[src/rtl/mem_trace_watch.sv]
// Data-memory access tracer with address watchpoints and a sticky halt request.
// Latency: an access sampled at edge N is visible on trace_* after edge N (no same-cycle bypass).
// Backpressure: trace_ready throttles the drain; a push into a full FIFO with no pop is dropped and counted.
//
// Ports:
//   clk, reset            rising-edge clock, synchronous active-high reset (clears all state)
//   pc/mem_*              core data-memory port snoop: PC, strobes, address, store data, load data
//   capture_mode          0 = record every access, 1 = record watchpoint hits only
//   cfg_*                 watchpoint config write (index >= NUM_WP ignored), mode 00 off/01 rd/10 wr/11 any
//   clear                 clears halt_req, halt_wp and drop_count
//   trace_*               first-word-fall-through head of the trace FIFO plus occupancy
//   drop_count            saturating count of entries lost to a full FIFO
//   halt_req, halt_wp     sticky first-hit flag and lowest channel index of that hit

// Generic storage FIFO, first-word-fall-through, level-tracked.
// Latency: a push at edge N is at the head after edge N when the FIFO was empty.
// Backpressure: push_vld is accepted when not full or when a pop happens on the same edge.
module fifo #(
   parameter int W     = 8,
   parameter int DEPTH = 16,
   parameter int LW    = $clog2(DEPTH) + 1
) (
   input  logic          clk,
   input  logic          reset,
   input  logic          push_vld,
   input  logic [W-1:0]  push_dat,
   input  logic          pop_rdy,
   output logic          head_vld,
   output logic [W-1:0]  head_dat,
   output logic [LW-1:0] level,
   output logic          full
);

   localparam int AW = $clog2(DEPTH);

   logic [W-1:0]  mem [DEPTH];
   logic [AW-1:0] wr_ptr;
   logic [AW-1:0] rd_ptr;
   logic          do_push;
   logic          do_pop;

   assign head_vld = (level != '0);
   assign full     = (level == LW'(DEPTH));
   assign do_pop   = pop_rdy && head_vld;
   // A pop on the same edge frees the slot being written, so full does not block.
   assign do_push  = push_vld && (!full || do_pop);
   assign head_dat = mem[rd_ptr];

   always_ff @(posedge clk) begin
      if (reset) begin
         wr_ptr <= '0;
         rd_ptr <= '0;
         level  <= '0;
      end else begin
         if (do_push) wr_ptr <= wr_ptr + AW'(1);
         if (do_pop)  rd_ptr <= rd_ptr + AW'(1);
         level <= level + LW'(do_push) - LW'(do_pop);
      end
   end

   // Storage carries no reset; head_vld qualifies its contents.
   always_ff @(posedge clk) begin
      if (do_push) mem[wr_ptr] <= push_dat;
   end

endmodule

module mem_trace_watch #(
   parameter int XLEN   = 32,
   parameter int DEPTH  = 16,
   parameter int NUM_WP = 4,
   parameter int DROP_W = 8
) (
   input  logic                      clk,
   input  logic                      reset,
   input  logic [XLEN-1:0]           pc,
   input  logic                      mem_write,
   input  logic                      mem_read,
   input  logic [XLEN-1:0]           mem_addr,
   input  logic [XLEN-1:0]           mem_wdata,
   input  logic [XLEN-1:0]           mem_rdata,
   input  logic                      capture_mode,
   input  logic                      cfg_we,
   input  logic [2:0]                cfg_idx,
   input  logic [XLEN-1:0]           cfg_addr,
   input  logic [1:0]                cfg_mode,
   input  logic                      clear,
   output logic                      trace_valid,
   input  logic                      trace_ready,
   output logic [XLEN-1:0]           trace_pc,
   output logic [XLEN-1:0]           trace_addr,
   output logic [XLEN-1:0]           trace_data,
   output logic                      trace_is_write,
   output logic [NUM_WP-1:0]         trace_wp_hit,
   output logic [$clog2(DEPTH):0]    trace_level,
   output logic [DROP_W-1:0]         drop_count,
   output logic                      halt_req,
   output logic [2:0]                halt_wp
);

   localparam int LW = $clog2(DEPTH) + 1;

   typedef struct packed {
      logic [XLEN-1:0]   pc;
      logic [XLEN-1:0]   addr;
      logic [XLEN-1:0]   data;
      logic              is_write;
      logic [NUM_WP-1:0] wp_hit;
   } entry_t;

   logic [XLEN-1:0]   wp_addr [NUM_WP];
   logic [1:0]        wp_mode [NUM_WP];

   logic              access;
   logic              is_write;
   logic [NUM_WP-1:0] hit;
   logic              any_hit;
   logic [2:0]        lo_idx;
   logic              push;
   logic              pop;
   logic              full;
   logic              drop;
   entry_t            in_entry;
   entry_t            head_raw;
   entry_t            head;

   // Simultaneous strobes are treated as a store.
   assign access   = mem_write || mem_read;
   assign is_write = mem_write;

   // Watchpoint configuration; a write lands at this edge, so the hit logic
   // below only ever sees configuration from earlier cycles.
   always_ff @(posedge clk) begin
      if (reset) begin
         for (int i = 0; i < NUM_WP; i++) begin
            wp_addr[i] <= '0;
            wp_mode[i] <= 2'b00;
         end
      end else if (cfg_we) begin
         for (int i = 0; i < NUM_WP; i++) begin
            if (int'(cfg_idx) == i) begin
               wp_addr[i] <= cfg_addr;
               wp_mode[i] <= cfg_mode;
            end
         end
      end
   end

   // Mode bit 1 enables store matches, bit 0 enables load matches.
   always_comb begin
      hit = '0;
      for (int i = 0; i < NUM_WP; i++) begin
         hit[i] = access && (mem_addr == wp_addr[i]) &&
                  (is_write ? wp_mode[i][1] : wp_mode[i][0]);
      end
   end

   assign any_hit = |hit;

   // Descending scan so the lowest hitting channel is the last assignment.
   always_comb begin
      lo_idx = 3'd0;
      for (int i = NUM_WP - 1; i >= 0; i--) begin
         if (hit[i]) lo_idx = 3'(i);
      end
   end

   assign push = access && (!capture_mode || any_hit);
   assign pop  = trace_valid && trace_ready;
   assign drop = push && full && !pop;

   always_comb begin
      in_entry          = '0;
      in_entry.pc       = pc;
      in_entry.addr     = mem_addr;
      in_entry.data     = is_write ? mem_wdata : mem_rdata;
      in_entry.is_write = is_write;
      in_entry.wp_hit   = hit;
   end

   fifo #(
      .W     ($bits(entry_t)),
      .DEPTH (DEPTH),
      .LW    (LW)
   ) u_trace_fifo (
      .clk      (clk),
      .reset    (reset),
      .push_vld (push),
      .push_dat (in_entry),
      .pop_rdy  (trace_ready),
      .head_vld (trace_valid),
      .head_dat (head_raw),
      .level    (trace_level),
      .full     (full)
   );

   // Storage is not reset, so the head fields are forced to zero when empty.
   assign head           = trace_valid ? head_raw : '0;
   assign trace_pc       = head.pc;
   assign trace_addr     = head.addr;
   assign trace_data     = head.data;
   assign trace_is_write = head.is_write;
   assign trace_wp_hit   = head.wp_hit;

   // Saturating drop counter; on a clear edge it restarts from the current drop.
   always_ff @(posedge clk) begin
      if (reset) begin
         drop_count <= '0;
      end else if (clear) begin
         drop_count <= DROP_W'(drop);
      end else if (drop && (drop_count != {DROP_W{1'b1}})) begin
         drop_count <= drop_count + DROP_W'(1);
      end
   end

   // Sticky halt: only the first hit latches halt_wp. A hit coinciding with
   // clear re-arms immediately, so the hit takes priority over the clear.
   always_ff @(posedge clk) begin
      if (reset) begin
         halt_req <= 1'b0;
         halt_wp  <= 3'd0;
      end else if (any_hit && (!halt_req || clear)) begin
         halt_req <= 1'b1;
         halt_wp  <= lo_idx;
      end else if (clear) begin
         halt_req <= 1'b0;
         halt_wp  <= 3'd0;
      end
   end

endmodule

[config.mk]
export PLATFORM = asap7
export DESIGN_NAME = mem_trace_watch
export DESIGN_NICKNAME = d
export VERILOG_FILES = /design/src/rtl/mem_trace_watch.sv
export SDC_FILE = /design/constraint.sdc
export NUM_CORES = 2
export LEC_CHECK = 0
export BUFFER_PORTS_ARGS = -buffer_cell BUFx2_ASAP7_75t_R
export CORE_MARGIN = 1.2
export CORE_UTILIZATION = 57
export CORNER = TC
export CTS_CLUSTER_DIAMETER = 15
export CTS_CLUSTER_SIZE = 40
export DETAILED_ROUTE_END_ITERATION = 6
export GPL_TIMING_DRIVEN = 0
export HOLD_SLACK_MARGIN = 10.0
export PLACE_DENSITY = 0.87
export SYNTH_ARGS = -nofsm -noshare
export SYNTH_HDL_FRONTEND = slang
export SYNTH_SLANG_ARGS = --single-unit
[constraint.sdc]
# times in ps, capacitances in fF
create_clock -name clk -period 780 [get_ports clk]
set_clock_uncertainty 15 [all_clocks]
set_input_delay 156 -clock clk [delete_from_list [all_inputs] [get_ports clk]]
set_output_delay 156 -clock clk [all_outputs]
set_load 0.5 [all_outputs]
==> flow_metrics.env <==
export IMPL_status="complete, no violations"
export IMPL_synth_area_top_cells="DFFHQNx1 40%, OA21x2 14%, OR3x1 9.0%, OA211x2 6.1%, AOI21x1 5.0%"
export IMPL_dr_pass1_iters=5
export IMPL_cts_hold_buf=0
export IMPL_crit_fanout=10
export IMPL_remaining_drc_errors=0
export IMPL_cp_slowest_stage_delay_ps=66
export IMPL_p_leak_nw=1250
export IMPL_worst_hold_slack_ps=35.0
export IMPL_ys_async_sr_fraction=0
export IMPL_synth_nets=10500
export IMPL_path_class="reg -> out"
export IMPL_htreeDepth=2
export IMPL_tightest_slew_ps=153
export IMPL_yosysSeqAreaShare=0.402
export IMPL_portBuffers=287
export IMPL_hpwl_um=30400
export IMPL_rows=175
export IMPL_ir_worst_vdd_mv=3.45
export IMPL_drive_above_1_share=0.400
export IMPL_fin_crit_ps=738
export IMPL_worstSkewPairLatency_ps=112
export IMPL_cts_sinks=1780
export IMPL_cts_setup_buffers=0
export IMPL_coreArea_mm2=0.00225
export IMPL_endpoint_kind="output port"
export IMPL_powerDensity_mw_per_mm2=6030
export IMPL_synth_cell_types=37
export IMPL_crit_top_cell="BUFx2"
export IMPL_yosys_area_top_type_share=0.402
export IMPL_start_util=0.575
export IMPL_synth_cell_area_mm2=0.00129
export IMPL_yosys_area_share_simple=0.168
export IMPL_grt_pass1_wl_um=55900
export IMPL_timing_final_hold_violations=0
export IMPL_yosysWarnings=1
export IMPL_drt_iter0_drc=2485
export IMPL_finalSetupViolCount=0
export IMPL_maxSlewViolCount=0
export IMPL_syn_to_final_growth_pct=4.46
export IMPL_stdcell_area_mm2=0.00135
export IMPL_post_drt_wl_per_cell_um=3.64
export IMPL_synth_top_cell_by_area="DFFHQNx1"
export IMPL_globalplace_congestion=0.669
export IMPL_instances_no_fill=11100
export IMPL_arrival_ps=567
export IMPL_crit_slowest_cell="BUFx2"
export IMPL_synth_flop_cell="DFFHQNx1"
export IMPL_crit_path_start_kind="flip-flop"
export IMPL_grt_usage=0.184
export IMPL_drv_cap=0
export IMPL_grt_max_degree=41
export IMPL_holdCritPathClass="reg -> reg"
export IMPL_clock_fmax_mhz=1350
export IMPL_synth_compound_area_frac=0.319
export IMPL_cts_resized=0
export IMPL_relSlewSlack=0.521
export IMPL_syn_inst=10300
export IMPL_cts_made_buffers=51
export IMPL_postRouteAntennaNets=0
export IMPL_antenna_cells=0
export IMPL_die_area_mm2=0.00250
export IMPL_synth_xor_area_frac=0.00559
export IMPL_clk_path_buf_depth=3
export IMPL_vias=103000
export IMPL_cp_cell_sequence="BUFx2, BUFx2, BUFx2, BUFx2, NAND2x1, OA211x2, OR3x1, AND3x1, OA21x2, BUFx2"
export IMPL_synth_comb_area_leader="compound AO/OA/AOI/OAI gates"
export IMPL_rsz0062_at_grt="no"
export IMPL_worstPathRequired_ps=609
export IMPL_synth_seq_cells=1780
export IMPL_die_w_um=50.0
export IMPL_grt_pass1_vias=88300
export IMPL_layout_commonest_cell="OA21x2"
export IMPL_num_fill_cells=10800
export IMPL_drt_wl_total_um=40300
export IMPL_clockRootBuffer="BUFx16f"
export IMPL_register_area_um2=519
export IMPL_syn_avg_cell_area_um2=0.125
export IMPL_fin_crit_sh=0.947
export IMPL_nNetsFinal=10800
export IMPL_overflow=0
export IMPL_via_per_inst=9.30
export IMPL_final_cell_mix="1802 x OA21x2, 1780 x DFFHQNx1, 1321 x OR3x1, 1162 x BUFx2, 1111 x INVx1"
export IMPL_synth_fa_ha_area_frac=0.000158
export IMPL_place_area_mm2=0.00132
export IMPL_placed_cells=11000
export IMPL_pin_count=292
export IMPL_die_h_um=50.0
export IMPL_setup_tns_ps=0
export IMPL_cts_tree="built"
export IMPL_clk_pin_slew_ps=40
export IMPL_multiInputGateArea_um2=636
synthesized netlist by cell type, types with 22 or more instances:
master,number
INVx1,1111
OA211x2,671
OAI21x1,400
NOR2x1,43
AO21x1,316
BUFx4f,30
BUFx2,875
BUFx3,113
NAND2x1,590
BUFx6f,54
DFFHQNx1,1780
AO22x1,22
AND3x1,158
OAI22x1,27
AOI21x1,556
XNOR2x2,38
OA21x2,1802
OR4x1,31
OR3x1,1321
AND2x2,279
report_power, final:
part	total (mW)	leakage [nW]	switching (mW)	internal, mW
Combinational	3.09	812	1.58	1.51
Clock	1.53	38.0	0.858	0.671
Sequential	3.52	402	0.226	3.29
Total	8.14	1250	2.66	5.47
sequential cells by signal, indices dropped and copies added, names as in the netlist, 2 cells and up, named ones only:
name	count
u_trace_fifo.mem	1616
wp_addr	128
u_trace_fifo.level	5
halt_wp	2
u_trace_fifo.wr_ptr	4
u_trace_fifo.rd_ptr	4
drop_count	8
wp_mode	8
layout make-up:
type                       instances  share of cell area
clock buffer                      53              0.0168
inverter                        1112              0.0361
buffer                          1081              0.0645
tap                              438             0.00947
clock inverter                     3            0.000973
multi-input combinational       6323               0.472
sequential                      1780               0.385
timing repair buffer             287              0.0155
tie                                1           0.0000324
stage by stage:
stage | setup WS (ps) | total power [mW] | utilization
2_1_floorplan | 155 | 5.93 | -
4_1_cts | 42.7 | 8.05 | 0.601
6_report | 41.7 | 8.14 | 0.601
3_3_place_gp | 72.0 | 6.60 | 0.590
3_5_place_dp | 66.3 | 6.64 | 0.590
5_1_grt | 40.6 | 8.27 | 0.601
path summary, 6_finish.rpt:
check                                              from                 endpoint  slack (ps)  cells past startpoint
worst max-delay path                          flip-flop             trace_pc[31]          42                     10
worst min-delay path            u_trace_fifo.mem[12][0]  u_trace_fifo.mem[12][0]          35                      1
worst max register to register           wp_addr[0][10]    u_trace_fifo.level[2]         190                     13
worst min register to register  u_trace_fifo.mem[12][0]  u_trace_fifo.mem[12][0]          35                      1
layer usage:
layer	vias up	track usage	wire length, um
M1	35500	-	-
M2	54800	0.395	11200
M3	11200	0.352	18000
M4	1294	0.105	8840
M5	139	0.0542	2000
M6	8	0.00221	186
M7	-	0.00121	33
worst max-delay path, delay by kind of cell (launching register included):
kind,cells,cell delay (ps)
and+or+nand+nor,3,75
DFF,1,55
buffers and inverters,5,242
AOI/OAI and AO/OA,2,77
cell families after synthesis:
family	after synthesis
AO/OA/AOI/OAI	3811
XOR/XNOR	45
adder cells (fa/ha/maj)	1
buffers and inverters	2193
flip-flops	1780
other	1
AND/OR/NAND/NOR	2466
Power figures use the tool's default switching activity.
